### src/rtl/shift_issue_if.sv
`default_nettype none
// ============================================================================
//  Module      : shift_issue_if
//  Description : Handshake and operand bundle between the ID stage, the
//                shift issue register and the EX shifters.
//                slave  : seen from shift_issue_stage
//                master : seen from the driver of the issue stage (ID/EX/WB)
//  Signals     : i_flush, i_in_valid/o_in_ready, i_op, i_use_imm,
//                i_imm_shamt, i_rs1/2_addr, i_rs1/2_data, i_rd_addr,
//                i_ex_wen/rd/data, i_wb_wen/rd/data, o_out_valid/i_out_ready,
//                o_a, o_shamt, o_op, o_rd_addr
//  Revision    : 1.0 - initial release
// ============================================================================
interface shift_issue_if #(
    parameter int XLEN = 32
);
    logic            i_flush;
    logic            i_in_valid;
    logic            o_in_ready;
    logic [1:0]      i_op;
    logic            i_use_imm;
    logic [4:0]      i_imm_shamt;
    logic [4:0]      i_rs1_addr;
    logic [4:0]      i_rs2_addr;
    logic [XLEN-1:0] i_rs1_data;
    logic [XLEN-1:0] i_rs2_data;
    logic [4:0]      i_rd_addr;
    logic            i_ex_wen;
    logic [4:0]      i_ex_rd;
    logic [XLEN-1:0] i_ex_data;
    logic            i_wb_wen;
    logic [4:0]      i_wb_rd;
    logic [XLEN-1:0] i_wb_data;
    logic            o_out_valid;
    logic            i_out_ready;
    logic [XLEN-1:0] o_a;
    logic [4:0]      o_shamt;
    logic [1:0]      o_op;
    logic [4:0]      o_rd_addr;

    modport slave (
        input  i_flush, i_in_valid, i_op, i_use_imm, i_imm_shamt,
               i_rs1_addr, i_rs2_addr, i_rs1_data, i_rs2_data, i_rd_addr,
               i_ex_wen, i_ex_rd, i_ex_data, i_wb_wen, i_wb_rd, i_wb_data,
               i_out_ready,
        output o_in_ready, o_out_valid, o_a, o_shamt, o_op, o_rd_addr
    );

    modport master (
        output i_flush, i_in_valid, i_op, i_use_imm, i_imm_shamt,
               i_rs1_addr, i_rs2_addr, i_rs1_data, i_rs2_data, i_rd_addr,
               i_ex_wen, i_ex_rd, i_ex_data, i_wb_wen, i_wb_rd, i_wb_data,
               i_out_ready,
        input  o_in_ready, o_out_valid, o_a, o_shamt, o_op, o_rd_addr
    );
endinterface
`default_nettype wire

### src/rtl/shift_issue_stage.sv
`default_nettype none
// ============================================================================
//  Module      : shift_issue_stage
//  Description : ID->EX issue register for the SLL/SRL/SRA path. Resolves rs1
//                and the shift amount (rs2[4:0] or I-type shamt) with EX/WB
//                bypass at accept time and holds up to two ops in a
//                main + skid register pair so a stalled EX neither loses nor
//                duplicates an op.
//  Ports       : i_clk  - clock, rising edge
//                i_rst  - synchronous reset, active-high
//                bus    - shift_issue_if.slave (upstream handshake, operands,
//                         bypass buses, downstream handshake and operands)
//  Parameters  : XLEN   - operand width (shamt fixed at 5 bits)
//                FWD_EN - 1 enables EX/WB bypass on rs1/rs2
//  Revision    : 1.0 - initial release
// ============================================================================
module shift_issue_stage #(
    parameter int XLEN   = 32,
    parameter bit FWD_EN = 1'b1
) (
    input  wire logic       i_clk,
    input  wire logic       i_rst,
    shift_issue_if.slave    bus
);

    typedef enum logic [1:0] {
        S_EMPTY = 2'd0,
        S_ONE   = 2'd1,
        S_FULL  = 2'd2
    } state_t;

    state_t          r_state;
    state_t          w_state_nxt;

    logic [XLEN-1:0] r_main_a;
    logic [4:0]      r_main_shamt;
    logic [1:0]      r_main_op;
    logic [4:0]      r_main_rd;
    logic [XLEN-1:0] r_skid_a;
    logic [4:0]      r_skid_shamt;
    logic [1:0]      r_skid_op;
    logic [4:0]      r_skid_rd;

    logic            w_accept;
    logic            w_out_fire;
    logic            w_load_main;
    logic            w_load_skid;
    logic            w_skid_to_main;
    logic [XLEN-1:0] w_rs1;
    logic [XLEN-1:0] w_rs2;
    logic [4:0]      w_shamt;
    logic            w_unused_rs2_hi;

    // Bypass select: x0 is hard zero, then youngest producer (EX) wins over WB.
    function automatic logic [XLEN-1:0] f_fwd(
        input logic [4:0]      addr,
        input logic [XLEN-1:0] rf_data,
        input logic            ex_wen,
        input logic [4:0]      ex_rd,
        input logic [XLEN-1:0] ex_data,
        input logic            wb_wen,
        input logic [4:0]      wb_rd,
        input logic [XLEN-1:0] wb_data
    );
        logic [XLEN-1:0] v;
        v = rf_data;
        if (addr == 5'd0)
            v = '0;
        else if (FWD_EN && ex_wen && (ex_rd == addr))
            v = ex_data;
        else if (FWD_EN && wb_wen && (wb_rd == addr))
            v = wb_data;
        return v;
    endfunction

    always_comb begin
        w_rs1 = f_fwd(bus.i_rs1_addr, bus.i_rs1_data,
                      bus.i_ex_wen, bus.i_ex_rd, bus.i_ex_data,
                      bus.i_wb_wen, bus.i_wb_rd, bus.i_wb_data);
        w_rs2 = f_fwd(bus.i_rs2_addr, bus.i_rs2_data,
                      bus.i_ex_wen, bus.i_ex_rd, bus.i_ex_data,
                      bus.i_wb_wen, bus.i_wb_rd, bus.i_wb_data);
    end

    // Only the low five bits of rs2 form a shift amount.
    assign w_shamt         = bus.i_use_imm ? bus.i_imm_shamt : w_rs2[4:0];
    assign w_unused_rs2_hi = ^w_rs2[XLEN-1:5];

    // Ready/valid come straight from the state register, so o_in_ready has
    // no combinational path from i_out_ready.
    assign bus.o_in_ready  = (r_state != S_FULL);
    assign bus.o_out_valid = (r_state != S_EMPTY);
    assign w_accept        = bus.i_in_valid & bus.o_in_ready;
    assign w_out_fire      = bus.o_out_valid & bus.i_out_ready;

    always_ff @(posedge i_clk) begin
        if (i_rst)
            r_state <= S_EMPTY;
        else
            r_state <= w_state_nxt;
    end

    always_comb begin
        w_state_nxt    = r_state;
        w_load_main    = 1'b0;
        w_load_skid    = 1'b0;
        w_skid_to_main = 1'b0;
        case (r_state)
            S_EMPTY: begin
                if (w_accept) begin
                    w_state_nxt = S_ONE;
                    w_load_main = 1'b1;
                end
            end
            S_ONE: begin
                if (w_accept && !w_out_fire) begin
                    w_state_nxt = S_FULL;
                    w_load_skid = 1'b1;
                end else if (!w_accept && w_out_fire) begin
                    w_state_nxt = S_EMPTY;
                end else if (w_accept && w_out_fire) begin
                    w_load_main = 1'b1;
                end
            end
            S_FULL: begin
                if (w_out_fire) begin
                    w_state_nxt    = S_ONE;
                    w_skid_to_main = 1'b1;
                end
            end
            default: w_state_nxt = S_EMPTY;
        endcase
        // Flush kills everything held plus any op offered this cycle; data
        // registers are left stale since valid is dropped.
        if (bus.i_flush) begin
            w_state_nxt    = S_EMPTY;
            w_load_main    = 1'b0;
            w_load_skid    = 1'b0;
            w_skid_to_main = 1'b0;
        end
    end

    always_ff @(posedge i_clk) begin
        if (i_rst) begin
            r_main_a     <= '0;
            r_main_shamt <= '0;
            r_main_op    <= '0;
            r_main_rd    <= '0;
            r_skid_a     <= '0;
            r_skid_shamt <= '0;
            r_skid_op    <= '0;
            r_skid_rd    <= '0;
        end else begin
            if (w_load_main) begin
                r_main_a     <= w_rs1;
                r_main_shamt <= w_shamt;
                r_main_op    <= bus.i_op;
                r_main_rd    <= bus.i_rd_addr;
            end else if (w_skid_to_main) begin
                r_main_a     <= r_skid_a;
                r_main_shamt <= r_skid_shamt;
                r_main_op    <= r_skid_op;
                r_main_rd    <= r_skid_rd;
            end
            if (w_load_skid) begin
                r_skid_a     <= w_rs1;
                r_skid_shamt <= w_shamt;
                r_skid_op    <= bus.i_op;
                r_skid_rd    <= bus.i_rd_addr;
            end
        end
    end

    assign bus.o_a       = r_main_a;
    assign bus.o_shamt   = r_main_shamt;
    assign bus.o_op      = r_main_op;
    assign bus.o_rd_addr = r_main_rd;

endmodule
`default_nettype wire

### src/flat_wrapper.sv
// flat-port wrapper written by rule: the top's interface ports become plain ports
module shift_issue_stage_flat 
#(
    parameter int XLEN   = 32,
    parameter bit FWD_EN = 1'b1
)
  (i_clk, i_rst, bus_i_flush, bus_i_in_valid, bus_i_op, bus_i_use_imm, bus_i_imm_shamt, bus_i_rs1_addr, bus_i_rs2_addr, bus_i_rs1_data, bus_i_rs2_data, bus_i_rd_addr, bus_i_ex_wen, bus_i_ex_rd, bus_i_ex_data, bus_i_wb_wen, bus_i_wb_rd, bus_i_wb_data, bus_i_out_ready, bus_o_in_ready, bus_o_out_valid, bus_o_a, bus_o_shamt, bus_o_op, bus_o_rd_addr);
  shift_issue_if #(.XLEN(XLEN)) bus_i ();
  input  wire logic i_clk;
  input  wire logic i_rst;
  input wire logic [$bits(bus_i.i_flush)-1:0] bus_i_flush;
  input wire logic [$bits(bus_i.i_in_valid)-1:0] bus_i_in_valid;
  input wire logic [$bits(bus_i.i_op)-1:0] bus_i_op;
  input wire logic [$bits(bus_i.i_use_imm)-1:0] bus_i_use_imm;
  input wire logic [$bits(bus_i.i_imm_shamt)-1:0] bus_i_imm_shamt;
  input wire logic [$bits(bus_i.i_rs1_addr)-1:0] bus_i_rs1_addr;
  input wire logic [$bits(bus_i.i_rs2_addr)-1:0] bus_i_rs2_addr;
  input wire logic [$bits(bus_i.i_rs1_data)-1:0] bus_i_rs1_data;
  input wire logic [$bits(bus_i.i_rs2_data)-1:0] bus_i_rs2_data;
  input wire logic [$bits(bus_i.i_rd_addr)-1:0] bus_i_rd_addr;
  input wire logic [$bits(bus_i.i_ex_wen)-1:0] bus_i_ex_wen;
  input wire logic [$bits(bus_i.i_ex_rd)-1:0] bus_i_ex_rd;
  input wire logic [$bits(bus_i.i_ex_data)-1:0] bus_i_ex_data;
  input wire logic [$bits(bus_i.i_wb_wen)-1:0] bus_i_wb_wen;
  input wire logic [$bits(bus_i.i_wb_rd)-1:0] bus_i_wb_rd;
  input wire logic [$bits(bus_i.i_wb_data)-1:0] bus_i_wb_data;
  input wire logic [$bits(bus_i.i_out_ready)-1:0] bus_i_out_ready;
  output wire logic [$bits(bus_i.o_in_ready)-1:0] bus_o_in_ready;
  output wire logic [$bits(bus_i.o_out_valid)-1:0] bus_o_out_valid;
  output wire logic [$bits(bus_i.o_a)-1:0] bus_o_a;
  output wire logic [$bits(bus_i.o_shamt)-1:0] bus_o_shamt;
  output wire logic [$bits(bus_i.o_op)-1:0] bus_o_op;
  output wire logic [$bits(bus_i.o_rd_addr)-1:0] bus_o_rd_addr;
  assign bus_i.i_flush = bus_i_flush;
  assign bus_i.i_in_valid = bus_i_in_valid;
  assign bus_i.i_op = bus_i_op;
  assign bus_i.i_use_imm = bus_i_use_imm;
  assign bus_i.i_imm_shamt = bus_i_imm_shamt;
  assign bus_i.i_rs1_addr = bus_i_rs1_addr;
  assign bus_i.i_rs2_addr = bus_i_rs2_addr;
  assign bus_i.i_rs1_data = bus_i_rs1_data;
  assign bus_i.i_rs2_data = bus_i_rs2_data;
  assign bus_i.i_rd_addr = bus_i_rd_addr;
  assign bus_i.i_ex_wen = bus_i_ex_wen;
  assign bus_i.i_ex_rd = bus_i_ex_rd;
  assign bus_i.i_ex_data = bus_i_ex_data;
  assign bus_i.i_wb_wen = bus_i_wb_wen;
  assign bus_i.i_wb_rd = bus_i_wb_rd;
  assign bus_i.i_wb_data = bus_i_wb_data;
  assign bus_i.i_out_ready = bus_i_out_ready;
  assign bus_o_in_ready = bus_i.o_in_ready;
  assign bus_o_out_valid = bus_i.o_out_valid;
  assign bus_o_a = bus_i.o_a;
  assign bus_o_shamt = bus_i.o_shamt;
  assign bus_o_op = bus_i.o_op;
  assign bus_o_rd_addr = bus_i.o_rd_addr;
  shift_issue_stage #(.XLEN(XLEN), .FWD_EN(FWD_EN)) u_core (.i_clk(i_clk), .i_rst(i_rst), .bus(bus_i));
endmodule
### config.mk
export PLATFORM = asap7
export DESIGN_NAME = shift_issue_stage_flat
export DESIGN_NICKNAME = d
export VERILOG_FILES = /design/src/rtl/shift_issue_if.sv /design/src/rtl/shift_issue_stage.sv /design/src/flat_wrapper.sv
export SDC_FILE = /design/constraint.sdc
export NUM_CORES = 1
export LEC_CHECK = 0
export BUFFER_PORTS_ARGS = -buffer_cell BUFx2_ASAP7_75t_R
export CAP_MARGIN = 20
export CORE_AREA = 1 1 13.9 14.1
export CORNER = BC
export CTS_BUF_LIST = BUFx2_ASAP7_75t_R BUFx4_ASAP7_75t_R BUFx8_ASAP7_75t_R
export DETAILED_ROUTE_END_ITERATION = 10
export DIE_AREA = 0 0 14.9 15.1
export PLACE_DENSITY = 0.85
export RECOVER_POWER = 25
export SYNTH_ARGS = -nofsm -noshare
export SYNTH_HDL_FRONTEND = slang
export SYNTH_SLANG_ARGS = --single-unit
### constraint.sdc
# times in ps, capacitances in fF
create_clock -name i_clk -period 330 [get_ports i_clk]
set_clock_uncertainty 20 [all_clocks]
set_input_delay 66 -clock i_clk [delete_from_list [all_inputs] [get_ports i_clk]]
set_output_delay 66 -clock i_clk [all_outputs]
set_load 0.5 [all_outputs]
; ---- Word level (Yosys, flattened, before mapping)
; Cells that the tools add are included.
[totals]
register_bits = 90
input_bits = 168
output_inout_bits = 46
wordCells = 69
[op_classes]
n_eq_ne = 10
n_mux = 32
bitwise_logic = 2
n_reduce_logical = 16
[ops]
columns = cell, count
row1 = 32-bit 2-to-1 mux, 5
row2 = 5-bit 2-to-1 mux, 8
row3 = 5-bit equality test, 4
row4 = 2-bit 2-to-1 mux, 6
row5 = 1-bit 2-to-1 mux, 11
row6 = 5-bit logical NOT, 2
row7 = 1-bit logical AND, 7
row8 = 2-bit case mux with 3 select lines, 1
row9 = "2-bit by 1-bit inequality test with 1-bit output, second input constant", 2
row10 = 2-bit nonzero test, 2
row11 = "3-bit by 1-bit inequality test with 1-bit output, second input constant", 1
row12 = 3-bit AND reduction, 1
row13 = 1-bit AND, 2
row14 = "2-bit by 1-bit equality test with 1-bit output, second input constant", 1
row15 = "2-bit equality test, second input constant", 1
row16 = 1-bit logical NOT, 2
row17 = 2-bit logical NOT, 1
row18 = "2-bit inequality test, second input constant", 1
row19 = 1-bit case mux with 2 select lines, 1
row20 = 2-bit OR reduction, 1

; ---- Depth between registers and ports, before layout
; Gate-level depths: netlist of the first run.
[depth]
word_depth = 9
ltp_mapped = 8
ltp_nobuf = 6

; ---- Worst setup path before layout of the first run
; OpenSTA, ideal clock, no wires.
[synth_timing]
path_type = in2reg
start = input bus_i_rs1_addr[0]
end = register u_core.r_main_a[18], in the netlist u_core.bus.o_a[18]
setup_ps = 15.3
t_arrival_ps = 210.4
t_required_ps = 294.7
slack_ps = 84.3
cell_stages = 7
n_path_buf = 1
cell_sequence = XNOR2x2 > AND4x2 > BUFx2 > AND3x1 > AO21x1 > OA21x2 > AO221x2
[synth_via]
elab_chain_cells = 6
elab_cells_between_ends = 9
cone_classes = eq/ne: 2 / mux: 4 / reduce/logical: 3
[synth_rtl]
columns = item, line_no
row1 = start: declaration, flat_wrapper.sv:16  ; input wire logic [$bits(bus_i.i_rs1_addr)-1:0] bus_i_rs1_addr;
row2 = 5-bit equality test, shift_issue_stage.sv:71  ; else if (FWD_EN && wb_wen && (wb_rd == addr))
row3 = 1-bit logical AND, shift_issue_stage.sv:71
row4 = 32-bit 2-to-1 mux, shift_issue_stage.sv:71
row5 = 32-bit 2-to-1 mux, shift_issue_stage.sv:69  ; else if (FWD_EN && ex_wen && (ex_rd == addr))
row6 = 32-bit 2-to-1 mux (*), shift_issue_stage.sv:67  ; if (addr == 5'd0)
row7 = 32-bit 2-to-1 mux (*), shift_issue_stage.sv:154  ; if (w_load_main) begin
row8 = end signal: assignment, shift_issue_stage.sv:155  ; r_main_a <= w_rs1;
row9 = end signal: assignment, shift_issue_stage.sv:160  ; r_main_a <= r_skid_a;
row10 = end: declaration, shift_issue_stage.sv:35  ; logic [XLEN-1:0] r_main_a;
; Mark *: on every way between the ends. The rest lies on a longest branch, timed or not.
; A chain may end at the register's enable or synchronous reset.

; ---- Worst setup path in the final report of the first run
[layout_timing]
start = register u_core.r_state[0]
end = register u_core.r_main_shamt[2], in the netlist u_core.bus.o_shamt[2]
[layout_via]
elab_chain_cells = 9
elab_cells_between_ends = 23
cone_classes = eq/ne: 3 / mux: 10 / bitwise: 2 / reduce/logical: 8
[layout_rtl]
columns = item, line_no
row1 = start: declaration, shift_issue_stage.sv:32  ; state_t r_state;
row2 = start signal: assignment, shift_issue_stage.sv:100  ; r_state <= w_state_nxt;
row3 = 2-bit inequality test or 2-bit nonzero test (tied branches), "shift_issue_stage.sv:91, shift_issue_stage.sv:92"
row4 = 1-bit AND (on tied branches), "shift_issue_stage.sv:93, shift_issue_stage.sv:94"
row5 = 1-bit logical AND or 1-bit logical NOT (tied branches), "shift_issue_stage.sv:121, shift_issue_stage.sv:119"
row6 = 1-bit 2-to-1 mux or 1-bit logical AND (tied branches), "shift_issue_stage.sv:121, shift_issue_stage.sv:119"
row7 = 1-bit 2-to-1 mux, shift_issue_stage.sv:119  ; end else if (!w_accept && w_out_fire) begin
row8 = 1-bit 2-to-1 mux, shift_issue_stage.sv:116  ; if (w_accept && !w_out_fire) begin
row9 = 1-bit case mux with 2 select lines, shift_issue_stage.sv:108  ; case (r_state)
row10 = 1-bit 2-to-1 mux, shift_issue_stage.sv:135  ; if (bus.i_flush) begin
row11 = 5-bit 2-to-1 mux or 2-bit nonzero test (tied branches), n/a
row12 = end signal: assignment, shift_issue_stage.sv:156  ; r_main_shamt <= w_shamt;
row13 = end signal: assignment, shift_issue_stage.sv:161  ; r_main_shamt <= r_skid_shamt;
row14 = end: declaration, shift_issue_stage.sv:36  ; logic [4:0] r_main_shamt;
; Several ways; a longest one is shown, not always the timed one.

==> impl_metrics.json, run 1 <==
{
  "placed_area_um2": 94.3,
  "cp-end-kind": "flop",
  "worstMarginPinSlew_ps": 103,
  "grt_pass1_vias": 6363,
  "multi_input_area_um2": 46.7,
  "crit_top_cell": "NOR2x1",
  "yosysTopAreaCellShare": 0.323,
  "vias": 6692,
  "cts_tree": "built",
  "via_per_inst": 7.27,
  "power_frac_clock": 0.279,
  "place_congestion": 0.586,
  "fp.dieH_um": 15.1,
  "cts.clk_slew.worst_paths_ps": 21,
  "grt_setup_unrepaired": "no",
  "row_count": 48,
  "syn_avg_cell_area_um2": 0.122,
  "max_slew_margin": 0.679,
  "critPathLaunchType": "flop",
  "grt_usage": 0.103,
  "critical-path-slowest-cell": "DFFHQNx1",
  "grt_pass1_wl_um": 3000,
  "path_cells": "NOR2x1 -> NOR3x1 -> NOR2x1 -> BUFx3 -> AO221x1 -> AOI21x1",
  "drt_iter0_drc": 176,
  "ys_async_sr_fraction": 0,
  "synth_cell_types": 36,
  "wl_m2_um": 693,
  "hold_buffers": 0,
  "final_cell_mix": "187 x BUFx2, 90 x DFFHQNx1, 75 x INVx1, 66 x NOR2x1, 60 x OA21x2",
  "ant_nets": 0,
  "worstSetupPathType": "reg -> reg",
  "crit_required_ps": 347,
  "syn-instance-count": 664,
  "final_area_um2": 95.9,
  "drive_gt1_frac": 0.427,
  "regArea_um2": 26.2,
  "chipWidth_um": 14.9,
  "clk-insertion-delay-late_ps": 48,
  "cp_top_family": "simple AND/OR/NAND/NOR gates",
  "m3_length_um": 919,
  "dp_hpwl_um": 1430,
  "final_hold_viol_count": 0,
  "hold_class": "in -> reg",
  "setup_viol": 0,
  "fmax_mhz": 3950,
  "final_nets": 987,
  "period_minus_slack_ps": 253,
  "p_leak_nw": 56.5,
  "overflow": 0,
  "cts_buffer_depth": 2,
  "ys_ff_latch": 90,
  "drv_slew": 0,
  "yosys-top-cells-area": "DFFHQNx1 32%, OA21x2 7.5%, NOR2x1 7.1%, AND3x1 6.1%, AO21x1 5.1%",
  "cap_violations": 0,
  "grt_max_degree": 49,
  "p_int_mw": 0.634,
  "ir_drop_uv": 2780,
  "outcome": "finished, final reports clean",
  "cts_resized": 0,
  "synth_warnings": 1,
  "path_buf_inv": 1,
  "power_frac_comb": 0.222,
  "cts_setup_buffers": 0,
  "first_pass_iters": 4,
  "routedWlPerCell_um": 2.10,
  "clock-sinks": 90,
  "p_switching_mw": 0.242,
  "syn_area_um2": 81.2,
  "mostFrequentLayoutCell": "BUFx2",
  "hold_start": "bus_i_rd_addr[3]",
  "worst_slack_ps": 76.8,
  "finalWirelength_um": 1930,
  "crit_start": "u_core.r_state[0]$_SDFFE_PP0P_",
  "io_pins": 214,
  "cts_made_buffers": 9,
  "arrival_ps": 270,
  "io_buffers": 186,
  "drc": 0,
  "place_ws_ps": 41.1,
  "setup_tns_ps": 0,
  "cts_root_buffer": "BUFx4",
  "htreeDepth": 3,
  "fillers": 887,
  "area_delta_synth_final_pct": 18.1,
  "synth_ff_type": "DFFHQNx1",
  "crit_fanout": 36,
  "die_area_um2": 225,
  "core-area_um2": 167,
  "antenna_cells": 0,
  "p_seq_frac": 0.499,
  "syn_nets": 832,
  "m4_length_um": 208,
  "initial_utilization": 0.487,
  "rr_startpoint": "u_core.r_state[0]$_SDFFE_PP0P_",
  "yosysTopAreaCell": "DFFHQNx1",
  "cpPeakStageDelay_ps": 60,
  "period_share": 0.767,
  "swShare": 0.276,
  "yosysSeqAreaShare": 0.323,
  "power.density_nw_per_um2": 9140
}
power groups by stage:
stage / Combinational (mW) / Sequential, mW / Clock, mW
6_report: 0.195 / 0.437 / 0.245
5_1_grt: 0.203 / 0.438 / 0.258
4_1_cts: 0.195 / 0.437 / 0.248
3_5_place_dp: 0.194 / 0.453 / 0
3_3_place_gp: 0.193 / 0.453 / 0
2_1_floorplan: 0.130 / 0.452 / 0
logic make-up after synthesis:
group           count (synthesis)  synth area share
compound gates                226             0.328
simple gates                  201             0.223
buf+inv                       135             0.101
flops                          90             0.323
xor+xnor                       12            0.0241
Yosys cell counts (all sizes together) (13+ instances only):
cell type and count:
AND2 27, DFFHQN 90, OA21 60, AO22 28, AO221 35, AO21 47
AND3 57, BUF 58, OA211 13, NAND2 21, NOR2 66, INV 77
worst reg2reg max path: cells and delay by family, from the launching register on:
| family | cells | stage delay (ps) |
|---|---|---|
| simple gates | 3 | 76 |
| flops | 1 | 60 |
| compound gates | 2 | 51 |
| buf+inv | 1 | 35 |
worst paths after layout:
path | to | slack [ps] | cells after the start
min reg2reg | u_core.r_skid_shamt[3]$_SDFFE_PP0P_ | 25 | 2
max reg2reg | u_core.bus.o_shamt[2]$_SDFFE_PP0P_ | 77 | 6
min | u_core.r_skid_rd[3]$_SDFFE_PP0P_ | 17 | 2
max | u_core.bus.o_shamt[2]$_SDFFE_PP0P_ | 77 | 6
cell type report:
cell class,count,share of cell area
inverters,77,0.0356
multi-input cells,439,0.487
repair buffers,202,0.157
clock inverters,4,0.00319
clock buffers,12,0.0140
flip-flops and latches,90,0.274
well taps,96,0.0292
registers in the layout (all words and copies together) (netlist names):
| name | flops |
|---|---|
| u_core.r_skid_rd | 5 |
| u_core.bus.o_a | 32 |
| u_core.bus.o_rd_addr | 5 |
| u_core.r_skid_shamt | 5 |
| u_core.bus.o_op | 2 |
| u_core.r_skid_a | 32 |
| u_core.bus.o_shamt | 5 |
| u_core.r_state | 2 |
| u_core.r_skid_op | 2 |
layer usage:
metal  share of wire  global-route usage
M2              0.36               0.215
M3              0.48               0.207
M4              0.11              0.0386
M5             0.057              0.0411
M6                 0                   0
M7                 0                   0
through the flow:
step	power (mW)	util	hold WS (ps)	cells
after floorplan	0.582	-	23.3	664
after global placement	0.647	0.566	24.1	904
after detailed placement	0.648	0.566	24.5	904
after CTS	0.880	0.576	15.1	920
after global routing	0.899	0.576	13.6	920
final	0.877	0.576	16.6	920
Power figures use the tool's default switching activity.
==> inputs of run 2 (changes only) <==
==> constraint.sdc (replaced) <==
# times in ps, capacitances in fF
create_clock -name i_clk -period 260 [get_ports i_clk]
set_clock_uncertainty 20 [all_clocks]
set_input_delay 52 -clock i_clk [delete_from_list [all_inputs] [get_ports i_clk]]
set_output_delay 52 -clock i_clk [all_outputs]
set_load 0.5 [all_outputs]
==> run 2 against run 1 <==
Against the previous run: global-route usage rose by 0.37 points; fmax rose by 5.8%; sequential share of layout area fell by 0.62 points; utilization rose by 1.3 points; clock power rose by 25%; power rose by 28%; largest cell class unchanged; largest power group unchanged; highest routed layer unchanged.
==> impl_metrics.json, run 2 (synthesis results as in run 1) <==
{
  "worstMarginPinSlew_ps": 72.9,
  "fmax_mhz": 4180,
  "cts_made_buffers": 9,
  "power_frac_comb": 0.230,
  "cp-end-kind": "flop",
  "cts.clk_slew.worst_paths_ps": 21,
  "m4_length_um": 216,
  "p_switching_mw": 0.324,
  "grt_usage": 0.107,
  "arrival_ps": 261,
  "vias": 6972,
  "cts_root_buffer": "BUFx4",
  "p_leak_nw": 59.5,
  "grt_pass1_wl_um": 3120,
  "drive_gt1_frac": 0.441,
  "max_slew_margin": 0.772,
  "worst-r2r-cell-count": 5,
  "hold_class": "in -> reg",
  "utilization": 0.589,
  "m3_length_um": 951,
  "placed_area_um2": 96.2,
  "row_count": 48,
  "p_seq_frac": 0.496,
  "dp_hpwl_um": 1490,
  "worstSetupPathType": "reg -> reg",
  "chipWidth_um": 14.9,
  "worst_slack_ps": 20.8,
  "mostFrequentLayoutCell": "BUFx2",
  "fp.dieH_um": 15.1,
  "crit_start": "u_core.r_state[0]$_SDFFE_PP0P_",
  "area_delta_synth_final_pct": 20.8,
  "power.density_nw_per_um2": 11400,
  "period_share": 0.920,
  "multi_input_area_um2": 46.7,
  "grt_pass1_vias": 6596,
  "overflow": 0,
  "setup_tns_ps": 0,
  "finalWirelength_um": 2000,
  "initial_utilization": 0.487,
  "final_cell_mix": "190 x BUFx2, 90 x DFFHQNx1, 75 x INVx1, 66 x NOR2x1, 60 x OA21x2",
  "rrSetupSlack_ps": 21,
  "crit_fanout": 25,
  "io_buffers": 186,
  "io_pins": 214,
  "ir_drop_uv": 3340,
  "final_cell_count_no_fill": 940,
  "fillers": 908,
  "rr_startpoint": "u_core.r_state[0]$_SDFFE_PP0P_",
  "endpoint": "u_core.bus.o_a[31]$_SDFFE_PP0P_",
  "crit_required_ps": 282,
  "core-area_um2": 167,
  "power_frac_clock": 0.275,
  "outcome": "finished, final reports clean",
  "place_ws_ps": 6.10,
  "cts_buffer_depth": 2,
  "setup_viol": 0,
  "grt_max_degree": 43,
  "rr_endpoint": "u_core.bus.o_a[31]$_SDFFE_PP0P_",
  "htreeDepth": 3,
  "period_minus_slack_ps": 239,
  "regArea_um2": 26.2,
  "swShare": 0.289,
  "p_int_mw": 0.796,
  "total_power_mw": 1.12,
  "finalHoldWorstSlack_ps": 2.92,
  "first_pass_iters": 4,
  "die_area_um2": 225,
  "place_congestion": 0.574,
  "via_per_inst": 7.42,
  "final_nets": 1007,
  "clk-insertion-delay-late_ps": 48,
  "final_area_um2": 98.1,
  "drt_iter0_drc": 207,
  "critPathLaunchType": "flop",
  "cts_tree": "built",
  "final_hold_viol_count": 0,
  "cap_violations": 0,
  "drv_slew": 0,
  "clock-sinks": 90,
  "cts_setup_buffers": 0,
  "drc": 0,
  "routedWlPerCell_um": 2.13,
  "wl_m2_um": 718,
  "grt_setup_unrepaired": "no",
  "ant_nets": 0,
  "placed_cells": 920,
  "antenna_cells": 0
}
run 2: cell count changes in the layout (fill, tap and decap cells not counted), sizes merged:
cell / before / now
BUF: 214 / 232
INV: 81 / 83
run 2: worst min-delay path by stage:
stage | from | to | slack, ps | cells past startpoint
after detailed placement | u_core.r_skid_shamt[4]$_SDFFE_PP0P_ | u_core.r_skid_shamt[4]$_SDFFE_PP0P_ | 25 | 2
final | bus_i_flush | u_core.r_state[0]$_SDFFE_PP0P_ | 3 | 3
after global placement | u_core.r_skid_shamt[3]$_SDFFE_PP0P_ | u_core.r_skid_shamt[3]$_SDFFE_PP0P_ | 24 | 2
after CTS | bus_i_op[0] | u_core.r_skid_op[0]$_SDFFE_PP0P_ | 0.07 | 2
after global routing | bus_i_flush | u_core.r_state[0]$_SDFFE_PP0P_ | 0.2 | 3
after floorplan | u_core.r_skid_shamt[0]$_SDFFE_PP0P_ | u_core.r_skid_shamt[0]$_SDFFE_PP0P_ | 23 | 2
run 2: layer usage:
| layer | vias up | share of wire | GRT usage |
|---|---|---|---|
| M7 | - | 0 | 0 |
| M6 | 0 | 0 | 0 |
| M5 | 0 | 0.056 | 0.0444 |
| M4 | 120 | 0.11 | 0.0329 |
| M3 | 525 | 0.48 | 0.214 |
| M2 | 3647 | 0.36 | 0.228 |
| M1 | 2680 | - | - |
run 2: worst max-delay path, cell delays in order (launching register included):
cell and delay, ps:
DFFHQNx1 60, NOR2x1 24, NOR3x1 19, BUFx6f 22
AND2x2 43, AO221x2 38
run 2: layout make-up:
class | instances | share of cell area
clock buffers | 10 | 0.0111
clock inverters | 6 | 0.00505
inverters | 77 | 0.0348
multi-input cells | 439 | 0.476
flip-flops and latches | 90 | 0.267
well taps | 96 | 0.0285
repair buffers | 222 | 0.177
run 2: power groups by stage:
stage | Clock (mW) | Sequential [mW] | Combinational, mW
finish | 0.307 | 0.555 | 0.257
CTS | 0.309 | 0.555 | 0.256
global placement | 0 | 0.576 | 0.254
detailed placement | 0 | 0.576 | 0.255
floorplan | 0 | 0.574 | 0.165
global route | 0.323 | 0.556 | 0.268
run 2: repair_timing:
item                                    in CTS  in global routing
endpoints found under the setup margin       0                  0
hold buffers                                 0                  4
resized for setup                            0                  0
endpoints found under the hold margin        0                  4
==> inputs of run 3 (changes only) <==
--- a/config.mk
+++ b/config.mk
@@ -12,7 +12,7 @@
 export CTS_BUF_LIST = BUFx2_ASAP7_75t_R BUFx4_ASAP7_75t_R BUFx8_ASAP7_75t_R
 export DETAILED_ROUTE_END_ITERATION = 10
 export DIE_AREA = 0 0 14.9 15.1
-export PLACE_DENSITY = 0.85
+export PLACE_DENSITY = 0.78
 export RECOVER_POWER = 25
 export SYNTH_ARGS = -nofsm -noshare
 export SYNTH_HDL_FRONTEND = slang
==> run 3 against run 2 <==
Against the previous run: first-iteration DRC count shrank 20%; final cell count shrank 0.32%; highest routed layer unchanged; combinational power hardly changed; die area unchanged; largest cell class unchanged; sequential cell count did not move; critical path depth unchanged; sequential share of layout area up 0.056 points.
==> impl_metrics.json, run 3 (synthesis results as in run 1) <==
{
  "grt_pass1_vias": 6712,
  "worstSetupPathType": "reg -> reg",
  "utilization": 0.588,
  "cts.clk_slew.worst_paths_ps": 21,
  "cts_tree": "built",
  "rr_startpoint": "u_core.r_state[0]$_SDFFE_PP0P_",
  "drt_iter0_drc": 165,
  "cts_made_buffers": 9,
  "path_cells": "NOR2x1 -> NOR3x1 -> BUFx6f -> AND2x2 -> AO221x2",
  "place_ws_ps": 5.49,
  "io_pins": 214,
  "fillers": 865,
  "cts_setup_buffers": 0,
  "placed_cells": 917,
  "chipWidth_um": 14.9,
  "m4_length_um": 246,
  "period_share": 0.922,
  "crit_required_ps": 282,
  "dp_hpwl_um": 1570,
  "holdPathStages": 3,
  "total_power_mw": 1.11,
  "max_slew_margin": 0.741,
  "vias": 6974,
  "arrival_ps": 261,
  "row_count": 48,
  "regArea_um2": 26.2,
  "fp.dieH_um": 15.1,
  "final_cell_count_no_fill": 937,
  "critPathLaunchType": "flop",
  "clk-insertion-delay-late_ps": 49,
  "cts_resized": 0,
  "initial_utilization": 0.487,
  "core-area_um2": 167,
  "hold_start": "bus_i_flush",
  "outcome": "finished, final reports clean",
  "clock-sinks": 90,
  "rr_endpoint": "u_core.bus.o_a[31]$_SDFFE_PP0P_",
  "setup_viol": 0,
  "overflow": 0,
  "critical-path-slowest-cell": "DFFHQNx1",
  "worst-r2r-cell-count": 5,
  "min_to": "u_core.r_state[0]$_SDFFE_PP0P_",
  "drv_slew": 0,
  "m3_length_um": 979,
  "final_cell_mix": "190 x BUFx2, 90 x DFFHQNx1, 75 x INVx1, 66 x NOR2x1, 60 x OA21x2",
  "area_delta_synth_final_pct": 20.6,
  "placed_area_um2": 95.9,
  "power.density_nw_per_um2": 11400,
  "finalHoldWorstSlack_ps": 2.52,
  "cp_top_family": "simple AND/OR/NAND/NOR gates",
  "ant_nets": 0,
  "grt_setup_unrepaired": "no",
  "final_area_um2": 97.9,
  "p_leak_nw": 59.1,
  "antenna_cells": 0,
  "cts_buffer_depth": 2,
  "setup_tns_ps": 0,
  "grt_pass1_wl_um": 3170,
  "via_per_inst": 7.44,
  "wl_m2_um": 711,
  "period_minus_slack_ps": 240,
  "rrSetupSlack_ps": 20,
  "io_buffers": 186,
  "crit_fanout": 25,
  "cap_violations": 0,
  "first_pass_iters": 4,
  "path_depth": 5,
  "worstMarginPinSlew_ps": 82.9,
  "highest_layer": "M5",
  "cts_root_buffer": "BUFx4",
  "drive_gt1_frac": 0.439,
  "multi_input_area_um2": 46.7,
  "final_hold_viol_count": 0,
  "final_nets": 1004,
  "drc": 0,
  "place_congestion": 0.578,
  "cpPeakStageDelay_ps": 59,
  "die_area_um2": 225,
  "fmax_mhz": 4170,
  "ir_drop_uv": 3460,
  "finalWirelength_um": 2050,
  "grt_max_degree": 40,
  "worst_slack_ps": 20.4,
  "hold_class": "in -> reg",
  "hold_buffers": 0,
  "path_buf_inv": 1,
  "mostFrequentLayoutCell": "BUFx2",
  "grt_usage": 0.108,
  "htreeDepth": 3,
  "cp-end-kind": "flop",
  "routedWlPerCell_um": 2.19
}
-- run 3: worst max-delay path by stage --
stage	from	end	slack, ps
2_1_floorplan	bus_i_rs1_addr[0]	u_core.bus.o_a[18]$_SDFFE_PP0P_	28
3_3_place_gp	bus_i_rs1_addr[0]	u_core.bus.o_a[25]$_SDFFE_PP0P_	9
3_5_place_dp	bus_i_rs1_addr[0]	u_core.bus.o_a[25]$_SDFFE_PP0P_	5
4_1_cts	u_core.r_state[0]$_SDFFE_PP0P_	u_core.bus.o_a[24]$_SDFFE_PP0P_	22
5_1_grt	u_core.r_state[0]$_SDFFE_PP0P_	u_core.bus.o_a[24]$_SDFFE_PP0P_	16
6_report	u_core.r_state[0]$_SDFFE_PP0P_	u_core.bus.o_a[31]$_SDFFE_PP0P_	20
-- run 3: metal layers --
metal / global-route usage / up-vias
M5: 0.0415 / 0
M1: - / 2677
M6: 0 / 0
M7: 0 / -
M4: 0.0360 / 129
M3: 0.218 / 534
M2: 0.230 / 3634
-- run 3: layout make-up --
| cell class | instances | share of cell area |
|---|---|---|
| Sequential cell | 90 | 0.268 |
| Tap cell | 96 | 0.0286 |
| Clock inverter | 7 | 0.00864 |
| Multi-Input combinational cell | 439 | 0.477 |
| Clock buffer | 9 | 0.00938 |
| Timing Repair Buffer | 219 | 0.173 |
| Inverter | 77 | 0.0348 |
-- run 3: worst register-to-register path, stage delays in order, from the launching register on --
cell	delay (ps)
DFFHQNx1	59
NOR2x1	26
NOR3x1	19
BUFx6f	24
AND2x2	45
AO221x2	40
-- run 3: power by group --
group          switching, mW  leakage, nW  internal [mW]
registers             0.0113         14.8          0.543
clock network          0.201         1.17          0.102
logic                  0.120         43.2          0.136
